### src/rtl/placar_batalha.sv
// Match scoreboard behind the battle comparator: counts plays and runs a best-of-N match.
// Latency: every play, start and verdict is visible right after the sampling edge.
// Backpressure: none; one play accepted per cycle while a match runs, ignored otherwise.
module placar_batalha #(
    parameter int RODADAS         = 5,
    parameter int ACERTOS_VITORIA = 3,
    parameter int MAX_INVALIDAS   = 3
) (
    input  logic       clk,
    input  logic       rst,
    input  logic       iniciar,
    input  logic       jogar,
    input  logic       s1,
    input  logic       s2,
    output logic [3:0] acertos,
    output logic [3:0] rodada,
    output logic [3:0] invalidas,
    output logic       ocupado,
    output logic       fim,
    output logic [1:0] resultado,
    output logic [1:0] ultimo
);

    typedef enum logic [1:0] {
        OCIOSO  = 2'd0,
        JOGANDO = 2'd1,
        FIM     = 2'd2
    } estado_t;

    localparam logic [3:0] ALVO_ACERTOS = 4'(ACERTOS_VITORIA);
    localparam logic [3:0] LIM_INVALIDAS = 4'(MAX_INVALIDAS);
    // Misses at which B can no longer reach the hit target even winning every remaining round.
    localparam logic [3:0] LIM_ERROS = 4'(RODADAS - ACERTOS_VITORIA + 1);

    localparam logic [1:0] RES_NENHUM  = 2'b00;
    localparam logic [1:0] RES_A       = 2'b01;
    localparam logic [1:0] RES_B       = 2'b10;
    localparam logic [1:0] RES_ANULADA = 2'b11;

    localparam logic [1:0] ULT_NENHUM   = 2'b00;
    localparam logic [1:0] ULT_ERRO     = 2'b01;
    localparam logic [1:0] ULT_ACERTO   = 2'b10;
    localparam logic [1:0] ULT_INVALIDA = 2'b11;

    estado_t    estado;
    estado_t    estado_nx;

    logic       jogada;
    logic       partida_nova;
    logic [3:0] acertos_p;
    logic [3:0] rodada_p;
    logic [3:0] invalidas_p;
    logic [3:0] erros_p;
    logic [1:0] ultimo_p;
    logic [1:0] veredito;
    logic       encerra;

    logic [3:0] acertos_nx;
    logic [3:0] rodada_nx;
    logic [3:0] invalidas_nx;
    logic [1:0] resultado_nx;
    logic [1:0] ultimo_nx;
    logic       ocupado_nx;
    logic       fim_nx;

    assign jogada       = (estado == JOGANDO) && jogar;
    assign partida_nova = (estado != JOGANDO) && iniciar;

    // Post-play counter values; the end checks must see the play being counted now.
    always_comb begin
        acertos_p   = acertos;
        rodada_p    = rodada;
        invalidas_p = invalidas;
        ultimo_p    = ultimo;
        if (jogada) begin
            if (!s2) begin
                invalidas_p = invalidas + 4'd1;
                ultimo_p    = ULT_INVALIDA;
            end else begin
                rodada_p = rodada + 4'd1;
                if (s1) begin
                    acertos_p = acertos + 4'd1;
                    ultimo_p  = ULT_ACERTO;
                end else begin
                    ultimo_p = ULT_ERRO;
                end
            end
        end
    end

    assign erros_p = rodada_p - acertos_p;

    always_comb begin
        veredito = RES_NENHUM;
        if (invalidas_p == LIM_INVALIDAS) begin
            veredito = RES_ANULADA;
        end else if (acertos_p == ALVO_ACERTOS) begin
            veredito = RES_B;
        end else if (erros_p == LIM_ERROS) begin
            veredito = RES_A;
        end
    end

    assign encerra = jogada && (veredito != RES_NENHUM);

    always_ff @(posedge clk or posedge rst) begin
        if (rst) begin
            estado <= OCIOSO;
        end else begin
            estado <= estado_nx;
        end
    end

    always_comb begin
        estado_nx = estado;
        case (estado)
            OCIOSO:  if (iniciar) estado_nx = JOGANDO;
            JOGANDO: if (encerra) estado_nx = FIM;
            FIM:     if (iniciar) estado_nx = JOGANDO;
            default: estado_nx = OCIOSO;
        endcase
    end

    always_comb begin
        acertos_nx   = acertos;
        rodada_nx    = rodada;
        invalidas_nx = invalidas;
        resultado_nx = resultado;
        ultimo_nx    = ultimo;
        if (partida_nova) begin
            acertos_nx   = 4'd0;
            rodada_nx    = 4'd0;
            invalidas_nx = 4'd0;
            resultado_nx = RES_NENHUM;
            ultimo_nx    = ULT_NENHUM;
        end else if (jogada) begin
            acertos_nx   = acertos_p;
            rodada_nx    = rodada_p;
            invalidas_nx = invalidas_p;
            ultimo_nx    = ultimo_p;
            if (encerra) resultado_nx = veredito;
        end
        ocupado_nx = (estado_nx == JOGANDO);
        fim_nx     = (estado_nx == FIM);
    end

    always_ff @(posedge clk or posedge rst) begin
        if (rst) begin
            acertos   <= 4'd0;
            rodada    <= 4'd0;
            invalidas <= 4'd0;
            resultado <= RES_NENHUM;
            ultimo    <= ULT_NENHUM;
            ocupado   <= 1'b0;
            fim       <= 1'b0;
        end else begin
            acertos   <= acertos_nx;
            rodada    <= rodada_nx;
            invalidas <= invalidas_nx;
            resultado <= resultado_nx;
            ultimo    <= ultimo_nx;
            ocupado   <= ocupado_nx;
            fim       <= fim_nx;
        end
    end

endmodule

### config.mk
export PLATFORM = ihp-sg13g2
export DESIGN_NAME = placar_batalha
export DESIGN_NICKNAME = d
export VERILOG_FILES = /design/src/rtl/placar_batalha.sv
export SDC_FILE = /design/constraint.sdc
export NUM_CORES = 1
export LEC_CHECK = 0
export BUFFER_PORTS_ARGS = -buffer_cell sg13g2_buf_2
export CORE_MARGIN = 17
export CORE_UTILIZATION = 35
export CTS_CLUSTER_DIAMETER = 60
export DETAILED_ROUTE_END_ITERATION = 8
export GPL_TIMING_DRIVEN = 0
export SLEW_MARGIN = 0
export SYNTH_ARGS = -nofsm -noshare
export SYNTH_HDL_FRONTEND = slang
export SYNTH_SLANG_ARGS = --single-unit
### constraint.sdc
create_clock -name clk -period 3.4 [get_ports clk]
set_input_delay 0.68 -clock clk [delete_from_list [all_inputs] [get_ports clk]]
set_output_delay 0.68 -clock clk [all_outputs]
set_load 0.02 [all_outputs]
### ihp-sg13g2_excerpts/config.mk
# Excerpt of ihp-sg13g2/config.mk
# The design's config.mk overrides what is set with ?=.
export DONT_USE_CELLS += \
sg13g2_lgcp_1 \
sg13g2_sighold \
sg13g2_slgcp_1 \
sg13g2_dfrbp_2
export IO_PLACER_V ?= Metal2
export IO_PLACER_H ?= Metal3
export MIN_ROUTING_LAYER    ?= Metal2
export MAX_ROUTING_LAYER    ?= Metal5
### ihp-sg13g2_excerpts/tech.lef
# Excerpt of ihp-sg13g2/lef/sg13g2_tech.lef
LAYER Metal1
  TYPE ROUTING ;
  DIRECTION HORIZONTAL ;
  PITCH 0.42 ;
  WIDTH 0.16 ;
END Metal1
LAYER Metal2
  TYPE ROUTING ;
  DIRECTION VERTICAL ;
  PITCH 0.48 ;
  WIDTH 0.20 ;
END Metal2
LAYER Metal3
  TYPE ROUTING ;
  DIRECTION HORIZONTAL ;
  PITCH 0.42 ;
  WIDTH 0.20 ;
END Metal3
LAYER Metal4
  TYPE ROUTING ;
  DIRECTION VERTICAL ;
  PITCH 0.48 ;
  WIDTH 0.20 ;
END Metal4
LAYER Metal5
  TYPE ROUTING ;
  DIRECTION HORIZONTAL ;
  PITCH 0.42 ;
  WIDTH 0.20 ;
END Metal5
# Excerpt of ihp-sg13g2/lef/sg13g2_stdcell.lef
SITE CoreSite
  CLASS CORE ;
  SIZE 0.48 BY 3.78 ;
END CoreSite
### ihp-sg13g2_excerpts/setRC.tcl
# Excerpt of ihp-sg13g2/setRC.tcl
# Resistance in kohm and capacitance in pF, per um of wire. Final timing uses extracted values instead.
set_layer_rc -layer Metal2 -resistance 2.53519E-03 -capacitance 1.69121E-04
set_layer_rc -layer Metal3 -resistance 1.54329E-03 -capacitance 1.82832E-04
set_layer_rc -layer Metal4 -resistance 6.31424E-04 -capacitance 1.66454E-04
set_layer_rc -layer Metal5 -resistance 6.84051E-04 -capacitance 8.57431E-05
set_wire_rc -signal -resistance 2.07259E-03 -capacitance 1.73072E-04
set_wire_rc -clock -resistance 2.48603E-03 -capacitance 1.44812E-04
### ihp-sg13g2_excerpts/cells.lib
/* Parts of the Liberty data used for synthesis and timing (excerpt, values as in the source). It
   holds, for a selection of cell families, the type with the most total area after synthesis of run
   1. It also covers part of the worst setup path after synthesis of run 1. Some of that path's arcs
   have their delay table, in full. Where several tables fit an arc's edges, the slowest sets its
   delay; tables that set no delay on this path are left out. Other cells, attributes and tables are
   omitted. */
/* ihp-sg13g2/lib/sg13g2_stdcell_typ_1p20V_25C.lib */
library (sg13g2_stdcell_typ_1p20V_25C) {
  delay_model : table_lookup;
  capacitive_load_unit (1,pf);
  leakage_power_unit : "1pW";
  time_unit : "1ns";
  voltage_unit : "1V";
  input_threshold_pct_fall : 50;
  input_threshold_pct_rise : 50;
  nom_temperature : 25;
  nom_voltage : 1.2;
  output_threshold_pct_fall : 50;
  output_threshold_pct_rise : 50;
  slew_lower_threshold_pct_fall : 20;
  slew_lower_threshold_pct_rise : 20;
  slew_upper_threshold_pct_fall : 80;
  slew_upper_threshold_pct_rise : 80;
  operating_conditions (sg13g2_stdcell_typ_1p20V_25C) {
    process : 1;
    temperature : 25;
    voltage : 1.2;
  }
  lu_table_template (TIMING_DELAY_7x7ds1) {
    variable_1 : input_net_transition;
    variable_2 : total_output_net_capacitance;
  }
  cell (sg13g2_buf_4) {
    area : 14.5152;
    pin (X) {
      direction : "output";
      function : "A";
      max_capacitance : 1.2;
      timing () {
        related_pin : "A";
        timing_sense : positive_unate;
        timing_type : combinational;
        cell_fall (TIMING_DELAY_7x7ds1) {
          index_1 ("0.0186, 0.0966, 0.174, 0.3294, 0.6408, 1.263, 2.5074");
          index_2 ("0.001, 0.0936, 0.156, 0.2592, 0.432, 0.72, 1.2");
          values ( \
            "0.0624446, 0.126646, 0.162059, 0.219971, 0.3164, 0.47678, 0.744084", \
            "0.0998451, 0.165055, 0.200625, 0.258456, 0.354944, 0.515315, 0.782426", \
            "0.124525, 0.191821, 0.227359, 0.285247, 0.381483, 0.541902, 0.809068", \
            "0.159644, 0.231784, 0.267445, 0.325087, 0.421314, 0.581694, 0.848629", \
            "0.206049, 0.287523, 0.324136, 0.381138, 0.476863, 0.636349, 0.903047", \
            "0.260422, 0.356317, 0.393672, 0.451581, 0.546171, 0.704788, 0.970741", \
            "0.316414, 0.433542, 0.476436, 0.536923, 0.632485, 0.792146, 1.05667" \
          );
        }
      }
    }
    pin (A) {
      direction : "input";
      capacitance : 0.00370215;
      rise_capacitance : 0.0038592;
      fall_capacitance : 0.00354511;
    }
  }
  cell (sg13g2_dfrbpq_1) {
    area : 48.9888;
    cell_leakage_power : 510.516;
    pin (Q) {
      direction : "output";
      function : "IQ";
      max_capacitance : 0.3;
    }
    pin (CLK) {
      direction : "input";
      capacitance : 0.00276968;
      rise_capacitance : 0.00296935;
      fall_capacitance : 0.00253673;
    }
    pin (D) {
      direction : "input";
      capacitance : 0.00141962;
      rise_capacitance : 0.00140953;
      fall_capacitance : 0.00142972;
    }
    pin (RESET_B) {
      direction : "input";
      capacitance : 0.00508666;
      rise_capacitance : 0.00509659;
      fall_capacitance : 0.00507838;
    }
    ff (IQ,IQN) {
      clear : "RESET_B'";
      clocked_on : "CLK";
      next_state : "D";
    }
  }
  cell (sg13g2_nor2_1) {
    area : 7.2576;
    cell_leakage_power : 82.9235;
    pin (Y) {
      direction : "output";
      function : "!(A+B)";
      max_capacitance : 0.3;
    }
    pin (A) {
      direction : "input";
      capacitance : 0.00304068;
      rise_capacitance : 0.00301218;
      fall_capacitance : 0.00306918;
    }
    pin (B) {
      direction : "input";
      capacitance : 0.00291906;
      rise_capacitance : 0.00299277;
      fall_capacitance : 0.00284534;
    }
  }
  cell (sg13g2_o21ai_1) {
    area : 9.072;
    cell_leakage_power : 126.64;
    pin (Y) {
      direction : "output";
      function : "!((A1+A2)*B1)";
      max_capacitance : 0.3;
    }
    pin (A1) {
      direction : "input";
      capacitance : 0.00337155;
      rise_capacitance : 0.00346418;
      fall_capacitance : 0.00327892;
    }
    pin (A2) {
      direction : "input";
      capacitance : 0.0033406;
      rise_capacitance : 0.00352754;
      fall_capacitance : 0.00315366;
    }
    pin (B1) {
      direction : "input";
      capacitance : 0.00320963;
      rise_capacitance : 0.00329962;
      fall_capacitance : 0.00311964;
    }
  }
  cell (sg13g2_xnor2_1) {
    area : 14.5152;
    cell_leakage_power : 194.767;
    pin (Y) {
      direction : "output";
      function : "!(A^B)";
      max_capacitance : 0.3;
      timing () {
        related_pin : "B";
        timing_sense : positive_unate;
        timing_type : combinational;
        when : "A";
        cell_rise (TIMING_DELAY_7x7ds1) {
          index_1 ("0.0186, 0.0966, 0.174, 0.3294, 0.6408, 1.263, 2.5074");
          index_2 ("0.001, 0.0234, 0.039, 0.0648, 0.108, 0.18, 0.3");
          values ( \
            "0.0680719, 0.134896, 0.177704, 0.248856, 0.36832, 0.567506, 0.899342", \
            "0.100331, 0.168662, 0.211868, 0.283028, 0.402285, 0.601294, 0.933372", \
            "0.121679, 0.190904, 0.234317, 0.305513, 0.424818, 0.623668, 0.955764", \
            "0.151833, 0.223555, 0.266759, 0.337825, 0.457747, 0.656362, 0.988317", \
            "0.193827, 0.272249, 0.315637, 0.386263, 0.505466, 0.704191, 1.03646", \
            "0.248798, 0.339586, 0.384086, 0.45566, 0.573466, 0.77121, 1.1025", \
            "0.320612, 0.432492, 0.480335, 0.552726, 0.672576, 0.87284, 1.20327" \
          );
        }
      }
    }
    pin (A) {
      direction : "input";
      capacitance : 0.00562179;
      rise_capacitance : 0.00565498;
      fall_capacitance : 0.0055886;
    }
    pin (B) {
      direction : "input";
      capacitance : 0.00508831;
      rise_capacitance : 0.00510961;
      fall_capacitance : 0.00506701;
    }
  }
}
=== Word-level counts from Yosys, hierarchy flattened ===
Cells that the tools add are included.

* Register bits after elaboration: 20
* Word-level logic and storage cells: 55
* Output and inout port bits: 18

* Reduce and logical (&&, ||, !) cells: 9
* Equality and inequality tests: 8
* Muxes and demuxes: 26
* $add $sub $neg: 4

{| class="wikitable"
|+ Operators by type and width
! cell !! count
|-
| $mux 4 || 13
|-
| $mux 2 || 11
|-
| $add 4x1->4 const B || 3
|-
| $eq 4x2->1 const B || 3
|-
| $reduce_bool 2->1 || 3
|-
| $eq 2x1->1 const B || 2
|-
| $eq 2x2->1 const B || 2
|-
| $pmux 2 s2 || 1
|-
| $sub 4x4->4 || 1
|-
| $logic_and 1x1->1 || 3
|-
| $logic_not 2->1 || 1
|-
| $ne 2x1->1 const B || 1
|-
| $reduce_and 2->1 || 1
|-
| $reduce_or 2->1 || 1
|-
| $mux 1 || 1
|}

=== Depth between registers and ports, before layout ===
Gate-level depths: netlist of run 1.

* Depth after elaboration: 14
* Depth in mapped cells: 8
* Gate-level depth less buffers: 7

=== Least setup slack after synthesis of run 1 ===
No wires, ideal clock.

* Kind: input -> register
* From: input port jogar
* To: register resultado[1]
* Data required time: 3.277 ns
* Slack: 1.666 ns
* Buffers on the path: 1
* Stages on the path: 8
* Data arrival time: 1.611 ns
* Path through: nand3b_1 buf_4 nor3_2 xnor2_1 xor2_1 mux2_1 nor4_1 nor2_1

* Longest elaborated chain between the ends: 11

{| class="wikitable"
|+ Ends and longest elaborated chain
! what !! line !! source
|-
| start, declared || 12 || <nowiki>input logic jogar,</nowiki>
|-
| $logic_and 1x1->1 * || 66 || <nowiki>assign jogada = (estado == JOGANDO) && jogar;</nowiki>
|-
| $mux 4 || 75 || <nowiki>if (jogada) begin</nowiki>
|-
| $sub 4x4->4 || 91 || <nowiki>assign erros_p = rodada_p - acertos_p;</nowiki>
|-
| $eq 4x2->1 || 99 || <nowiki>end else if (erros_p == LIM_ERROS) begin</nowiki>
|-
| $mux 1 || 99 ||
|-
| $mux 2 || 97 || <nowiki>end else if (acertos_p == ALVO_ACERTOS) begin</nowiki>
|-
| $mux 2 || 95 || <nowiki>if (invalidas_p == LIM_INVALIDAS) begin</nowiki>
|-
| $reduce_bool 2->1 || 104 || <nowiki>assign encerra = jogada && (veredito != RES_NENHUM);</nowiki>
|-
| $logic_and 1x1->1 || 104 ||
|-
| $reduce_bool 2->1 (no line) || n/a ||
|-
| $reduce_and 2->1 (no line) || n/a ||
|-
| end signal, assigned || 160 || <nowiki>resultado <= resultado_nx;</nowiki>
|-
| end, declared || 20 || <nowiki>output logic [1:0] resultado,</nowiki>
|}

Every way passes the cells marked *; elsewhere a longest branch is shown, timed or not. The select of a mux whose other input is x is not followed.
A chain may end at the register's enable or synchronous reset.

=== Worst setup path in the final report of run 1 ===
Same ends and word-level chain as after synthesis.

=== The excerpt's cells in the synthesized netlist of run 1 ===
{| class="wikitable"
|+ Cells by type
! cell type !! count !! area of all instances (sq um)
|-
| dfrbpq_1 || 18 || 881.8
|-
| o21ai_1 || 16 || 145.2
|-
| nor2_1 || 17 || 123.4
|-
| xnor2_1 || 8 || 116.1
|-
| buf_4 || 1 || 14.5
|-
| types not in the excerpt (23) || 79 || 771.0
|-
| total || 139 || 2052.0
|}

=== Worst setup path after synthesis of run 1, arc by arc ===
No wires, ideal clock.

* Kind: input -> register
* Input arrival: 0.6800 ns

{| class="wikitable"
|+ Arcs
! cell type !! pins !! edge in and out !! input transition (ns) !! fanout !! load capacitance (pF) !! arc delay (ns)
|-
| nand3b_1 || B->Y || rise->fall || 0.0000 || 1 || 0.0036 || 0.0656
|-
| buf_4 || A->X || fall->fall || 0.0652 || 7 || 0.0218 || 0.0994
|-
| nor3_2 || B->Y || fall->rise || 0.0330 || 3 || 0.0109 || 0.1138
|-
| xnor2_1 || B->Y || rise->rise || 0.1124 || 2 || 0.0085 || 0.1277
|-
| xor2_1 || B->X || rise->rise || 0.1118 || 1 || 0.0051 || 0.1343
|-
| mux2_1 || S->X || rise->fall || 0.0792 || 3 || 0.0087 || 0.1871
|-
| nor4_1 || B->Y || fall->rise || 0.0521 || 1 || 0.0030 || 0.1458
|-
| nor2_1 || A->Y || rise->fall || 0.1202 || 1 || 0.0014 || 0.0575
|}

* Data arrival time: 1.6111 ns
* Data required time: 3.2769 ns
* Slack: 1.6658 ns

==> impl_results.html, run 1 <==
<table>
<tr><th>Metric</th><th>Value</th></tr>
<tr><th colspan="2">Run status</th></tr>
<tr><td>Status</td><td>completed</td></tr>
<tr><th colspan="2">Clock network</th></tr>
<tr><td>Clock Sinks</td><td>18</td></tr>
<tr><td>TritonCTS clock tree</td><td>done</td></tr>
<tr><td>Total clock buffers created by CTS</td><td>5</td></tr>
<tr><td>Number of buffers inserted to repair setup after CTS</td><td>0</td></tr>
<tr><td>Root buffer cell</td><td>sg13g2_buf_4</td></tr>
<tr><td>H-tree depth</td><td>2</td></tr>
<tr><td>CTS Buffer Depth</td><td>2</td></tr>
<tr><td>Cts repair resizes</td><td>0</td></tr>
<tr><td>Register clock-pin slew on the reported worst setup and hold paths</td><td>0.04 ns</td></tr>
<tr><td>Insertion delay of the later-clocked pin in the worst-skew pair</td><td>0.19 ns</td></tr>
<tr><td>Number of buffers inserted for hold repair after clock tree synthesis</td><td>0</td></tr>
<tr><th colspan="2">Floorplanning</th></tr>
<tr><td>Placeable core area</td><td>5447 um2</td></tr>
<tr><td>I/O pin count</td><td>24</td></tr>
<tr><td>Die extent in x</td><td>110.6 um</td></tr>
<tr><td>Area of the die</td><td>12230 um2</td></tr>
<tr><td>Well Taps</td><td>0</td></tr>
<tr><td>Row count</td><td>19</td></tr>
<tr><td>Initial standard-cell utilization of the core</td><td>0.3767</td></tr>
<tr><td>Height of the die</td><td>110.6 um</td></tr>
<tr><th colspan="2">Logic synthesis</th></tr>
<tr><td>Most frequently used cell type in the post-synthesis netlist</td><td>sg13g2_dfrbpq_1</td></tr>
<tr><td>#FFs+latches synth</td><td>18</td></tr>
<tr><td>Top flip-flop cell by instance count after synthesis</td><td>sg13g2_dfrbpq_1</td></tr>
<tr><td>Yosys cell types</td><td>28</td></tr>
<tr><td>Post-Syn Nets</td><td>145</td></tr>
<tr><td>Yosys warnings</td><td>1</td></tr>
<tr><td>Avg Inst Size Synth</td><td>14.76 um2</td></tr>
<tr><td>Commonest cells post-synth</td><td>sg13g2_dfrbpq_1 (18), sg13g2_nor2_1 (17), sg13g2_o21ai_1 (16)</td></tr>
<tr><td>Gate Count Post-Synth</td><td>139</td></tr>
<tr><td>Top cell type by total area after synthesis</td><td>sg13g2_dfrbpq_1</td></tr>
<tr><td>Cells taking the most area after synthesis</td><td>sg13g2_dfrbpq_1 (43%), sg13g2_o21ai_1 (7.1%), sg13g2_nor2_1 (6.0%)</td></tr>
<tr><td>Sequential share of the synthesized area</td><td>0.4297</td></tr>
<tr><td>Portion of synthesized cell area occupied by the leading cell type</td><td>0.4297</td></tr>
<tr><td>Synthesized area</td><td>2052 um2</td></tr>
<tr><th colspan="2">Timing</th></tr>
<tr><td>Pins over their fanout limit</td><td>0</td></tr>
<tr><td>Hold violation total from the final report</td><td>0</td></tr>
<tr><td>Hold Slack</td><td>0.3105 ns</td></tr>
<tr><td>Worst clock skew</td><td>0.003025 ns</td></tr>
<tr><td>Final max-slew violation count</td><td>0</td></tr>
<tr><td>Min cycle time layout</td><td>1.729 ns</td></tr>
<tr><td>Setup repair after global routing missed its margin</td><td>no</td></tr>
<tr><td>Number of setup violations in the final report</td><td>0</td></tr>
<tr><td>Fraction of the cycle the final worst path needs</td><td>0.5086</td></tr>
<tr><td>Total Neg Setup Slack</td><td>0 ns</td></tr>
<tr><td>Headroom to the max-slew limit</td><td>0.8601</td></tr>
<tr><td>Maximum clock rate</td><td>0.5783 GHz</td></tr>
<tr><td>Transition time at the pin with the least slew margin</td><td>0.3508 ns</td></tr>
<tr><th colspan="2">Placement</th></tr>
<tr><td>Number of buffer cells added on primary ports</td><td>23</td></tr>
<tr><td>GP Congestion</td><td>0.4475</td></tr>
<tr><td>DP Wirelength</td><td>3178 um</td></tr>
<tr><td>DP Area</td><td>2297 um2</td></tr>
<tr><th colspan="2">Setup path</th></tr>
<tr><td>Data required time at the worst endpoint</td><td>3.47 ns</td></tr>
<tr><td>End of the worst register-to-register path</td><td>estado[1]</td></tr>
<tr><td>WS Path Type</td><td>in2reg</td></tr>
<tr><td>Family with the most delay on the worst path</td><td>simple AND/OR/NAND/NOR gates</td></tr>
<tr><td>Critical Path End Type</td><td>register</td></tr>
<tr><td>Arrival @ worst endpoint</td><td>1.80 ns</td></tr>
<tr><td>Highest fanout seen on the critical path</td><td>7</td></tr>
<tr><td>Largest incremental delay on the critical path</td><td>0.20 ns</td></tr>
<tr><td>Cells on worst reg2reg path</td><td>9</td></tr>
<tr><td>Worst setup endpoint</td><td>resultado[1]</td></tr>
<tr><td>Crit path depth</td><td>9</td></tr>
<tr><td>Critical Path, Cell by Cell</td><td>buf_2, nand3b_1, buf_4, nor3_2, xnor2_1, xor2_1, mux2_1, nor4_1, nor2_1</td></tr>
<tr><td>Minimum setup slack among reg-to-reg paths</td><td>1.91 ns</td></tr>
<tr><td>Crit path buf inv count</td><td>2</td></tr>
<tr><td>Worst Setup SP</td><td>jogar</td></tr>
<tr><td>Slowest cell on the critical path</td><td>sg13g2_mux2_1</td></tr>
<tr><td>Worst setup SP type</td><td>primary input</td></tr>
<tr><td>Reg-to-reg critical path startpoint</td><td>rodada[0]</td></tr>
<tr><th colspan="2">Global routing</th></tr>
<tr><td>Number of global-route vias before repair</td><td>1080</td></tr>
<tr><td>Total Routing Usage GR</td><td>0.05162</td></tr>
<tr><td>Antenna violations before repair</td><td>0</td></tr>
<tr><td>Pin count of the biggest net entering global routing</td><td>9</td></tr>
<tr><td>Global-route wire length before repair</td><td>6847 um</td></tr>
<tr><td>Overall overflow remaining after global route</td><td>0</td></tr>
<tr><th colspan="2">Route</th></tr>
<tr><td>Average wire per cell in the routed design</td><td>23.56 um</td></tr>
<tr><td>Number of nets still failing antenna checks after routing</td><td>0</td></tr>
<tr><td>Post-route DRC</td><td>0</td></tr>
<tr><td>Vias per inst</td><td>6.172</td></tr>
<tr><td>Post-Route WL</td><td>4100 um</td></tr>
<tr><td>Starting DRT DRC Count</td><td>86</td></tr>
<tr><td>Via total after detailed routing</td><td>1074</td></tr>
<tr><td>Detailed-router iteration count before antenna repair</td><td>4</td></tr>
<tr><th colspan="2">Final layout</th></tr>
<tr><td>Layout Area Growth over Synthesis</td><td>16.00%</td></tr>
<tr><td>Total inserted antenna cells</td><td>0</td></tr>
<tr><td>Design Area, Final</td><td>2380 um2</td></tr>
<tr><td>Final design utilization</td><td>0.4370</td></tr>
<tr><td>Layout cell share with drive strength beyond 1</td><td>0.1724</td></tr>
<tr><td>Post-layout nets</td><td>180</td></tr>
<tr><th colspan="2">Job</th></tr>
<tr><td>Total of max-cap violations</td><td>0</td></tr>
<tr><th colspan="2">Min path</th></tr>
<tr><td>Class of the most critical hold timing path</td><td>reg2reg</td></tr>
<tr><td>Number of cells on the worst hold path</td><td>2</td></tr>
<tr><th colspan="2">Power and ir drop</th></tr>
<tr><td>Leakage</td><td>0.2010 uW</td></tr>
<tr><td>Total power consumption of the routed design</td><td>799.8 uW</td></tr>
<tr><td>Peak supply drop</td><td>0.001049 V</td></tr>
<tr><td>Power per standard cell area</td><td>336.0 nW/um2</td></tr>
</table>
-- metal layers --
layer / vias up / track usage / wire length, um
Metal1: 561 / - / -
Metal2: 484 / 0.1402 / 2266
Metal3: 29 / 0.07482 / 1675
Metal4: 0 / 0 / 158
Metal5: - / 0 / 0
-- worst min-delay path, delay by kind of cell (launching register included) --
kind | cells | cell delay [ns]
flip-flops | 1 | 0.18
AND/OR/NAND/NOR | 1 | 0.03
AO/OA/AOI/OAI | 1 | 0.07
-- cells by family (layout without fill, tap and decap cells) --
group / Yosys count / after routing / synth area share
xor gates and xnor gates: 13 / 13 / 0.09196
DFF: 18 / 18 / 0.4297
muxes: 3 / 3 / 0.02653
and+or+nand+nor: 67 / 67 / 0.2909
buffers and inverters: 12 / 47 / 0.03979
AOI/OAI and AO/OA: 26 / 26 / 0.1211
-- sequential cells by signal, summed over array words and instances (netlist names) --
register,flops
acertos,4
ultimo,2
rodada,4
ocupado,1
resultado,2
invalidas,4
estado,1
-- stage by stage --
step                cells  setup slack [ns]
floorplan             139             1.666
finish                174             1.671
global placement      162             1.507
global route          174             1.558
CTS                   174             1.693
detailed placement    167             1.497
-- power breakdown --
group / total [uW] / internal, uW / switching [uW]
clock network: 106 / 55.8 / 50.0
registers: 404 / 369 / 35.2
logic: 290 / 117 / 173
total: 800 / 542 / 258
-- final cells by class --
class	instances	area [um2]
fillers	343	3066
multi-input cells	109	1089
flip-flops and latches	18	881.8
repair buffers	28	244.9
clock buffers	5	72.58
plain buffers	5	43.55
inverters	7	38.10
clock inverters	2	10.89
-- worst min path at each step --
stage | from | endpoint | slack [ns]
after global placement | ultimo[1] | ultimo[1] | 0.30
final | ultimo[1] | ultimo[1] | 0.31
after detailed placement | ultimo[1] | ultimo[1] | 0.30
after CTS | ultimo[1] | ultimo[1] | 0.31
after global routing | ultimo[1] | ultimo[1] | 0.33
after floorplan | ultimo[1] | ultimo[1] | 0.35
-- cell usage in the layout (no fill, tap or decap) --
master and count:
sg13g2_a221oi_1 1, sg13g2_nand3_1 10, sg13g2_xnor2_1 8, sg13g2_inv_1 9, sg13g2_buf_2 23, sg13g2_and4_1 1
sg13g2_o21ai_1 16, sg13g2_nor3_1 6, sg13g2_nand4_1 2, sg13g2_a21o_1 1, sg13g2_a21oi_1 6, sg13g2_nor3_2 1
sg13g2_nor4_1 1, sg13g2_buf_1 9, sg13g2_nand2_1 14, sg13g2_nand3b_1 2, sg13g2_mux2_1 3, sg13g2_nor2b_1 3
sg13g2_nor2_1 17, sg13g2_nand2b_1 1, sg13g2_buf_4 6, sg13g2_and2_1 2, sg13g2_or2_1 2, sg13g2_xor2_1 5
sg13g2_a22oi_1 2, sg13g2_dfrbpq_1 18, sg13g2_and3_1 2, sg13g2_or3_1 2, sg13g2_or4_1 1
Note: power is estimated with default switching activity, not from simulation.
==> inputs of run 2 (changes only) <==
- clock period: 3.4 -> 1.6 ns (I/O delays scaled with it)
==> run 2 against run 1 <==
  * Sequential power up 110%
  * Count of clock-buffer cells in the layout unchanged
  * Critical path type is now reg2reg
  * Register-to-register slack got worse by 1.7 ns
  * Worst hold slack is essentially flat
  * Largest cell class unchanged
  * Sequential share of layout area up 0.11 points
==> impl_results.html, run 2 (synthesis gave the netlist of run 1 again) <==
<table>
<tr><th>Metric</th><th>Value</th></tr>
<tr><th colspan="2">Power and ir drop</th></tr>
<tr><td>Peak supply drop</td><td>0.002198 V (was 0.001049 V)</td></tr>
<tr><td>Power per standard cell area</td><td>715.1 nW/um2 (was 336.0 nW/um2)</td></tr>
<tr><td>Leakage</td><td>0.2013 uW (was 0.2010 uW)</td></tr>
<tr><td>Total power consumption of the routed design</td><td>1697 uW (was 799.8 uW)</td></tr>
<tr><th colspan="2">Min path</th></tr>
<tr><td>Class of the most critical hold timing path</td><td>reg2reg (unchanged)</td></tr>
<tr><th colspan="2">Placement</th></tr>
<tr><td>GP Congestion</td><td>0.4475 (unchanged)</td></tr>
<tr><td>DP Wirelength</td><td>3178 um (unchanged)</td></tr>
<tr><td>DP Area</td><td>2297 um2 (unchanged)</td></tr>
<tr><td>DP Cell Count</td><td>167 (unchanged)</td></tr>
<tr><td>Number of buffer cells added on primary ports</td><td>23 (unchanged)</td></tr>
<tr><th colspan="2">Timing</th></tr>
<tr><td>Pins over their fanout limit</td><td>0 (unchanged)</td></tr>
<tr><td>Hold violation total from the final report</td><td>0 (unchanged)</td></tr>
<tr><td>Hold Slack</td><td>0.3105 ns (about the same)</td></tr>
<tr><td>Number of setup violations in the final report</td><td>0 (unchanged)</td></tr>
<tr><td>Setup repair after global routing missed its margin</td><td>no (unchanged)</td></tr>
<tr><td>Transition time at the pin with the least slew margin</td><td>0.3435 ns (was 0.3508 ns)</td></tr>
<tr><td>Total Neg Setup Slack</td><td>0 ns (unchanged)</td></tr>
<tr><td>Maximum clock rate</td><td>0.6953 GHz</td></tr>
<tr><td>Fraction of the cycle the final worst path needs</td><td>0.8989</td></tr>
<tr><td>Headroom to the max-slew limit</td><td>0.8630 (was 0.8601)</td></tr>
<tr><td>Worst clock skew</td><td>0.003642 ns (was 0.003025 ns)</td></tr>
<tr><td>Final max-slew violation count</td><td>0 (unchanged)</td></tr>
<tr><td>Min cycle time layout</td><td>1.438 ns</td></tr>
<tr><th colspan="2">Floorplanning</th></tr>
<tr><td>Row count</td><td>19 (unchanged)</td></tr>
<tr><td>Initial standard-cell utilization of the core</td><td>0.3767 (unchanged)</td></tr>
<tr><td>Area of the die</td><td>12230 um2 (unchanged)</td></tr>
<tr><td>I/O pin count</td><td>24 (unchanged)</td></tr>
<tr><td>Well Taps</td><td>0 (unchanged)</td></tr>
<tr><td>Die extent in x</td><td>110.6 um (unchanged)</td></tr>
<tr><td>Placeable core area</td><td>5447 um2 (unchanged)</td></tr>
<tr><td>Height of the die</td><td>110.6 um (unchanged)</td></tr>
<tr><th colspan="2">Route</th></tr>
<tr><td>Starting DRT DRC Count</td><td>79 (was 86)</td></tr>
<tr><td>Vias per inst</td><td>6.168 (was 6.172)</td></tr>
<tr><td>Post-route DRC</td><td>0 (unchanged)</td></tr>
<tr><td>Post-Route WL</td><td>4086 um (was 4100 um)</td></tr>
<tr><td>Metal2 layer wirelength in the final routing</td><td>2306 um (was 2266 um)</td></tr>
<tr><td>Via total after detailed routing</td><td>1067 (was 1074)</td></tr>
<tr><td>Average wire per cell in the routed design</td><td>23.62 um (was 23.56 um)</td></tr>
<tr><td>Number of nets still failing antenna checks after routing</td><td>0 (unchanged)</td></tr>
<tr><td>Detailed-router iteration count before antenna repair</td><td>4 (unchanged)</td></tr>
<tr><td>Total length of routed Metal3 wires</td><td>1663 um (was 1675 um)</td></tr>
<tr><td>WL Metal4</td><td>116 um (was 158 um)</td></tr>
<tr><th colspan="2">Clock network</th></tr>
<tr><td>Root buffer cell</td><td>sg13g2_buf_4 (unchanged)</td></tr>
<tr><td>Total clock buffers created by CTS</td><td>5 (unchanged)</td></tr>
<tr><td>Number of buffers inserted for hold repair after clock tree synthesis</td><td>0 (unchanged)</td></tr>
<tr><td>Cts repair resizes</td><td>0 (unchanged)</td></tr>
<tr><td>Insertion delay of the later-clocked pin in the worst-skew pair</td><td>0.19 ns (about the same)</td></tr>
<tr><td>TritonCTS clock tree</td><td>done (unchanged)</td></tr>
<tr><td>Register clock-pin slew on the reported worst setup and hold paths</td><td>0.04 ns (about the same)</td></tr>
<tr><td>CTS Buffer Depth</td><td>2 (unchanged)</td></tr>
<tr><td>Number of buffers inserted to repair setup after CTS</td><td>0 (unchanged)</td></tr>
<tr><td>Clock Sinks</td><td>18 (unchanged)</td></tr>
<tr><td>H-tree depth</td><td>2 (unchanged)</td></tr>
<tr><th colspan="2">Setup path</th></tr>
<tr><td>Worst setup SP type</td><td>register (was primary input)</td></tr>
<tr><td>Highest fanout seen on the critical path</td><td>8 (was 7)</td></tr>
<tr><td>Critical Path End Type</td><td>register (unchanged)</td></tr>
<tr><td>Data required time at the worst endpoint</td><td>1.67 ns (was 3.47 ns)</td></tr>
<tr><td>WS Path Type</td><td>reg2reg (was in2reg)</td></tr>
<tr><td>Arrival @ worst endpoint</td><td>1.51 ns (was 1.80 ns)</td></tr>
<tr><th colspan="2">Global routing</th></tr>
<tr><td>Overall overflow remaining after global route</td><td>0 (unchanged)</td></tr>
<tr><td>Antenna violations before repair</td><td>0 (unchanged)</td></tr>
<tr><td>Total Routing Usage GR</td><td>0.05162 (unchanged)</td></tr>
<tr><td>Number of global-route vias before repair</td><td>1080 (unchanged)</td></tr>
<tr><td>Pin count of the biggest net entering global routing</td><td>9 (unchanged)</td></tr>
<tr><td>Global-route wire length before repair</td><td>6847 um (unchanged)</td></tr>
<tr><th colspan="2">Final layout</th></tr>
<tr><td>Sequential standard cell area</td><td>881.8 um2 (unchanged)</td></tr>
<tr><td>Total inserted antenna cells</td><td>0 (unchanged)</td></tr>
<tr><td>Fill cells</td><td>343 (unchanged)</td></tr>
<tr><td>Post-layout nets</td><td>179 (was 180)</td></tr>
<tr><td>Area used by multi-input combinational logic</td><td>1089 um2 (unchanged)</td></tr>
<tr><td>Most frequent standard cell in the layout excluding fill and tap cells</td><td>sg13g2_buf_2 (unchanged)</td></tr>
<tr><td>Design Area, Final</td><td>2373 um2 (was 2380 um2)</td></tr>
<tr><td>Top flop regs</td><td>acertos x4, invalidas x4, rodada x4 (unchanged)</td></tr>
<tr><td>Final instance count without filler cells</td><td>173 (was 174)</td></tr>
<tr><td>Layout cell share with drive strength beyond 1</td><td>0.1734 (was 0.1724)</td></tr>
<tr><td>Most frequent cells in the layout</td><td>sg13g2_buf_2 (23), sg13g2_dfrbpq_1 (18), sg13g2_nor2_1 (17), sg13g2_o21ai_1 (16), sg13g2_nand2_1 (14) (unchanged)</td></tr>
<tr><td>Layout Area Growth over Synthesis</td><td>15.65% (was 16.00%)</td></tr>
<tr><th colspan="2">Run status</th></tr>
<tr><td>Status</td><td>completed (unchanged)</td></tr>
<tr><th colspan="2">Job</th></tr>
<tr><td>Total of max-cap violations</td><td>0 (unchanged)</td></tr>
</table>
==> run 2: worst paths after layout <==
check,startpoint,end,slack (ns),cells after the start
max,rodada[0],estado[1],0.16,8
min,ultimo[1],ultimo[1],0.31,2
max reg2reg,rodada[0],estado[1],0.16,8
min reg2reg,ultimo[1],ultimo[1],0.31,2
max in group asynchronous,rst,invalidas[3],0.57,4
min in group asynchronous,rst,rodada[3],0.45,2
==> run 2: power breakdown <==
part	switching [uW]	internal [uW]
combinational	365	248
clock	106	118
sequential	74.7	784
==> run 2: stage by stage <==
| stage | utilization | setup WS, ns |
|---|---|---|
| final | 0.4357 | 0.1618 |
| after global routing | 0.4357 | 0.02108 |
| after CTS | 0.4370 | 0.1232 |
| after detailed placement | 0.4217 | 0.05711 |
| after global placement | 0.4151 | 0.06691 |
| after floorplan | - | 0.2258 |
==> run 2: area by class of cell <==
type	count	share of cell area
buffer	4	0.01529
clock buffer	5	0.03058
clock inverter	2	0.004587
inverter	7	0.01606
multi-input combinational	109	0.4587
sequential	18	0.3716
timing repair buffer	28	0.1032
==> run 2: critical path: stages, from the launching register on <==
cell and delay, ns:
sg13g2_dfrbpq_1 0.19, sg13g2_buf_1 0.15, sg13g2_and3_1 0.26, sg13g2_xnor2_1 0.15, sg13g2_a21oi_1 0.10, sg13g2_o21ai_1 0.11
sg13g2_and4_1 0.20, sg13g2_or3_1 0.11, sg13g2_nand2_1 0.04
==> run 2: layer usage <==
layer,up-vias,share of wire,global-route usage
Metal1,560,-,-
Metal2,478,0.56,0.1402
Metal3,29,0.41,0.07482
Metal4,0,0.028,0
Metal5,-,0,0
==> inputs of run 3 (changes only) <==
- BUFFER_PORTS_ARGS: -buffer_cell sg13g2_buf_2 -> -buffer_cell sg13g2_buf_1
==> run 3 against run 2 <==
  * Non-clock buffer count grew 1
  * Worst hold slack worse by 0.0069 ns
  * Final area down 1.4%
  * Wire length is 0.32% higher
  * Combinational power down 3.6%
  * Largest cell class unchanged
  * Maximum frequency is 1.1% lower
  * Via count grew 1.1%
  * Die area stayed put
==> impl_results.html, run 3 (synthesis gave the netlist of run 1 again) <==
<table>
<tr><th>Metric</th><th>Value</th></tr>
<tr><th colspan="2">Run status</th></tr>
<tr><td>Status</td><td>completed (unchanged)</td></tr>
<tr><th colspan="2">Global routing</th></tr>
<tr><td>Antenna violations before repair</td><td>0 (unchanged)</td></tr>
<tr><td>Overall overflow remaining after global route</td><td>0 (unchanged)</td></tr>
<tr><td>Total Routing Usage GR</td><td>0.05018 (was 0.05162)</td></tr>
<tr><td>Pin count of the biggest net entering global routing</td><td>9 (unchanged)</td></tr>
<tr><td>Number of global-route vias before repair</td><td>1006 (was 1080)</td></tr>
<tr><td>Global-route wire length before repair</td><td>6696 um (was 6847 um)</td></tr>
<tr><th colspan="2">Clock network</th></tr>
<tr><td>CTS Buffer Depth</td><td>2 (unchanged)</td></tr>
<tr><td>Number of buffers inserted to repair setup after CTS</td><td>0 (unchanged)</td></tr>
<tr><td>Register clock-pin slew on the reported worst setup and hold paths</td><td>0.04 ns (about the same)</td></tr>
<tr><td>Number of buffers inserted for hold repair after clock tree synthesis</td><td>0 (unchanged)</td></tr>
<tr><td>Root buffer cell</td><td>sg13g2_buf_4 (unchanged)</td></tr>
<tr><td>Total clock buffers created by CTS</td><td>5 (unchanged)</td></tr>
<tr><td>Insertion delay of the later-clocked pin in the worst-skew pair</td><td>0.19 ns (about the same)</td></tr>
<tr><td>Clock Sinks</td><td>18 (unchanged)</td></tr>
<tr><td>Cts repair resizes</td><td>0 (unchanged)</td></tr>
<tr><td>H-tree depth</td><td>2 (unchanged)</td></tr>
<tr><td>TritonCTS clock tree</td><td>done (unchanged)</td></tr>
<tr><th colspan="2">Floorplanning</th></tr>
<tr><td>Height of the die</td><td>110.6 um (unchanged)</td></tr>
<tr><td>Initial standard-cell utilization of the core</td><td>0.3767 (unchanged)</td></tr>
<tr><td>Area of the die</td><td>12230 um2 (unchanged)</td></tr>
<tr><td>Placeable core area</td><td>5447 um2 (unchanged)</td></tr>
<tr><td>Row count</td><td>19 (unchanged)</td></tr>
<tr><td>I/O pin count</td><td>24 (unchanged)</td></tr>
<tr><td>Well Taps</td><td>0 (unchanged)</td></tr>
<tr><td>Die extent in x</td><td>110.6 um (unchanged)</td></tr>
<tr><th colspan="2">Route</th></tr>
<tr><td>Number of nets still failing antenna checks after routing</td><td>0 (unchanged)</td></tr>
<tr><td>Starting DRT DRC Count</td><td>72 (was 79)</td></tr>
<tr><td>Average wire per cell in the routed design</td><td>23.56 um (was 23.62 um)</td></tr>
<tr><td>Via total after detailed routing</td><td>1079 (was 1067)</td></tr>
<tr><td>Metal2 layer wirelength in the final routing</td><td>2232 um (was 2306 um)</td></tr>
<tr><td>Total length of routed Metal3 wires</td><td>1703 um (was 1663 um)</td></tr>
<tr><td>Post-route DRC</td><td>0 (unchanged)</td></tr>
<tr><td>WL Metal4</td><td>147 um (was 116 um)</td></tr>
<tr><td>Vias per inst</td><td>6.201 (was 6.168)</td></tr>
<tr><td>Post-Route WL</td><td>4099 um (was 4086 um)</td></tr>
<tr><td>Detailed-router iteration count before antenna repair</td><td>4 (unchanged)</td></tr>
<tr><th colspan="2">Setup path</th></tr>
<tr><td>Data required time at the worst endpoint</td><td>1.67 ns (about the same)</td></tr>
<tr><td>Crit path buf inv count</td><td>2 (was 1)</td></tr>
<tr><td>WS Path Type</td><td>reg2reg (unchanged)</td></tr>
<tr><td>Worst setup SP type</td><td>register (unchanged)</td></tr>
<tr><td>Arrival @ worst endpoint</td><td>1.53 ns (was 1.51 ns)</td></tr>
<tr><td>Highest fanout seen on the critical path</td><td>8 (unchanged)</td></tr>
<tr><td>Slowest cell on the critical path</td><td>sg13g2_and4_1 (was sg13g2_and3_1)</td></tr>
<tr><td>Largest incremental delay on the critical path</td><td>0.20 ns (was 0.26 ns)</td></tr>
<tr><td>Family with the most delay on the worst path</td><td>simple AND/OR/NAND/NOR gates (unchanged)</td></tr>
<tr><td>Critical Path End Type</td><td>register (unchanged)</td></tr>
<tr><td>Minimum setup slack among reg-to-reg paths</td><td>0.15 ns (was 0.16 ns)</td></tr>
<tr><td>Critical Path, Cell by Cell</td><td>buf_2, and3_1, buf_1, xnor2_1, a21oi_1, o21ai_1, and4_1, or3_1, nand2_1 (was buf_1, and3_1, xnor2_1, a21oi_1, o21ai_1, and4_1, or3_1, nand2_1)</td></tr>
<tr><th colspan="2">Final layout</th></tr>
<tr><td>Most frequent standard cell in the layout excluding fill and tap cells</td><td>sg13g2_buf_1 (was sg13g2_buf_2)</td></tr>
<tr><td>Final design utilization</td><td>0.4297 (was 0.4357)</td></tr>
<tr><td>Most frequent cells in the layout</td><td>sg13g2_buf_1 (31), sg13g2_dfrbpq_1 (18), sg13g2_nor2_1 (17), sg13g2_o21ai_1 (16), sg13g2_nand2_1 (14) (was sg13g2_buf_2 (23), sg13g2_dfrbpq_1 (18), sg13g2_nor2_1 (17), sg13g2_o21ai_1 (16), sg13g2_nand2_1 (14))</td></tr>
<tr><td>Post-layout nets</td><td>180 (was 179)</td></tr>
<tr><td>Top flop regs</td><td>acertos x4, invalidas x4, rodada x4 (unchanged)</td></tr>
<tr><td>Total inserted antenna cells</td><td>0 (unchanged)</td></tr>
<tr><td>Layout cell share with drive strength beyond 1</td><td>0.04598 (was 0.1734)</td></tr>
<tr><td>Layout Area Growth over Synthesis</td><td>14.06% (was 15.65%)</td></tr>
<tr><th colspan="2">Timing</th></tr>
<tr><td>Min cycle time layout</td><td>1.454 ns (was 1.438 ns)</td></tr>
<tr><td>Final max-slew violation count</td><td>0 (unchanged)</td></tr>
<tr><td>Hold violation total from the final report</td><td>0 (unchanged)</td></tr>
<tr><td>Setup repair after global routing missed its margin</td><td>no (unchanged)</td></tr>
<tr><td>Maximum clock rate</td><td>0.6877 GHz (was 0.6953 GHz)</td></tr>
<tr><td>Headroom to the max-slew limit</td><td>0.8572 (was 0.8630)</td></tr>
<tr><td>Number of setup violations in the final report</td><td>0 (unchanged)</td></tr>
<tr><td>Pins over their fanout limit</td><td>0 (unchanged)</td></tr>
<tr><td>Total Neg Setup Slack</td><td>0 ns (unchanged)</td></tr>
<tr><td>Worst clock skew</td><td>0.008483 ns (was 0.003642 ns)</td></tr>
<tr><td>Transition time at the pin with the least slew margin</td><td>0.3581 ns (was 0.3435 ns)</td></tr>
<tr><td>Fraction of the cycle the final worst path needs</td><td>0.9088 (was 0.8989)</td></tr>
<tr><th colspan="2">Placement</th></tr>
<tr><td>GP Congestion</td><td>0.4478 (was 0.4475)</td></tr>
<tr><td>DP Wirelength</td><td>3138 um (was 3178 um)</td></tr>
<tr><td>Number of buffer cells added on primary ports</td><td>23 (unchanged)</td></tr>
<tr><th colspan="2">Power and ir drop</th></tr>
<tr><td>Proportion of power drawn by the clock network</td><td>0.136 (was 0.132)</td></tr>
<tr><td>Power per standard cell area</td><td>717.9 nW/um2 (was 715.1 nW/um2)</td></tr>
<tr><td>Internal power of the cells</td><td>1129 uW (was 1151 uW)</td></tr>
<tr><td>Switching power total</td><td>551.3 uW (was 545.9 uW)</td></tr>
<tr><td>Combinational Power Share</td><td>0.352 (was 0.362)</td></tr>
<tr><td>Peak supply drop</td><td>0.003938 V (was 0.002198 V)</td></tr>
<tr><td>Leakage</td><td>0.2012 uW (was 0.2013 uW)</td></tr>
<tr><td>Sequential power share</td><td>0.512 (was 0.506)</td></tr>
<tr><td>Fraction of power spent switching nets</td><td>0.3281 (was 0.3217)</td></tr>
<tr><th colspan="2">Job</th></tr>
<tr><td>Total of max-cap violations</td><td>0 (unchanged)</td></tr>
<tr><th colspan="2">Min path</th></tr>
<tr><td>Class of the most critical hold timing path</td><td>reg2reg (unchanged)</td></tr>
</table>
==> run 3: cell count changes in the layout (fill, tap and decap cells not counted) <==
| cell | change |
|---|---|
| sg13g2_buf_1 | +23 |
| sg13g2_buf_2 | -22 |
==> run 3: final cells by class <==
type / instances / area (um2)
sequential: 18 / 881.8
inverter: 7 / 38.10
timing repair buffer: 28 / 205.0
multi-input combinational: 109 / 1089
fill: 344 / 3106
clock inverter: 2 / 10.89
clock buffer: 5 / 72.58
buffer: 5 / 43.55
==> run 3: tightest hold or removal path, cell delays in order (launching register included) <==
cell	delay, ns
sg13g2_dfrbpq_1	0.18
sg13g2_a21oi_1	0.06
sg13g2_nor2_1	0.03
==> run 3: path summary, 6_finish.rpt <==
| check | start | end | cells after the start |
|---|---|---|---|
| max | rodada[0] | estado[1] | 9 |
| min | ultimo[1] | ultimo[1] | 2 |
| max reg2reg | rodada[0] | estado[1] | 9 |
| min reg2reg | ultimo[1] | ultimo[1] | 2 |
| max in group asynchronous | rst | invalidas[3] | 4 |
| min in group asynchronous | rst | rodada[3] | 2 |
==> run 3: through the flow <==
| step | instances | power (uW) | hold slack, ns | setup slack (ns) | instance area (um2) |
|---|---|---|---|---|---|
| final | 174 | 1680 | 0.3036 | 0.1459 | 2341 |
| after global routing | 174 | 1792 | 0.3506 | 0.02336 | 2341 |
| after CTS | 174 | 1693 | 0.3087 | 0.1118 | 2339 |
| after detailed placement | 167 | 1462 | 0.2985 | -0.004773 | 2255 |
| after global placement | 162 | 1430 | 0.2981 | 0.02873 | 2219 |
| after floorplan | 139 | 1274 | 0.3461 | 0.2258 | 2052 |
==> run 3: power by group through the flow <==
stage | Sequential (uW) | Clock, uW | Combinational, uW
floorplan | 929 | 0 | 345
global placement | 871 | 0 | 559
detailed placement | 869 | 0 | 593
CTS | 862 | 235 | 596
global route | 875 | 254 | 663
finish | 860 | 229 | 592
==> run 3: layer usage <==
metal	part of all wire	GRT usage	vias to the layer above
Metal4	0.036	0	3
Metal5	0.0037	0	-
Metal2	0.54	0.1335	483
Metal3	0.42	0.07482	34
Metal1	-	-	559
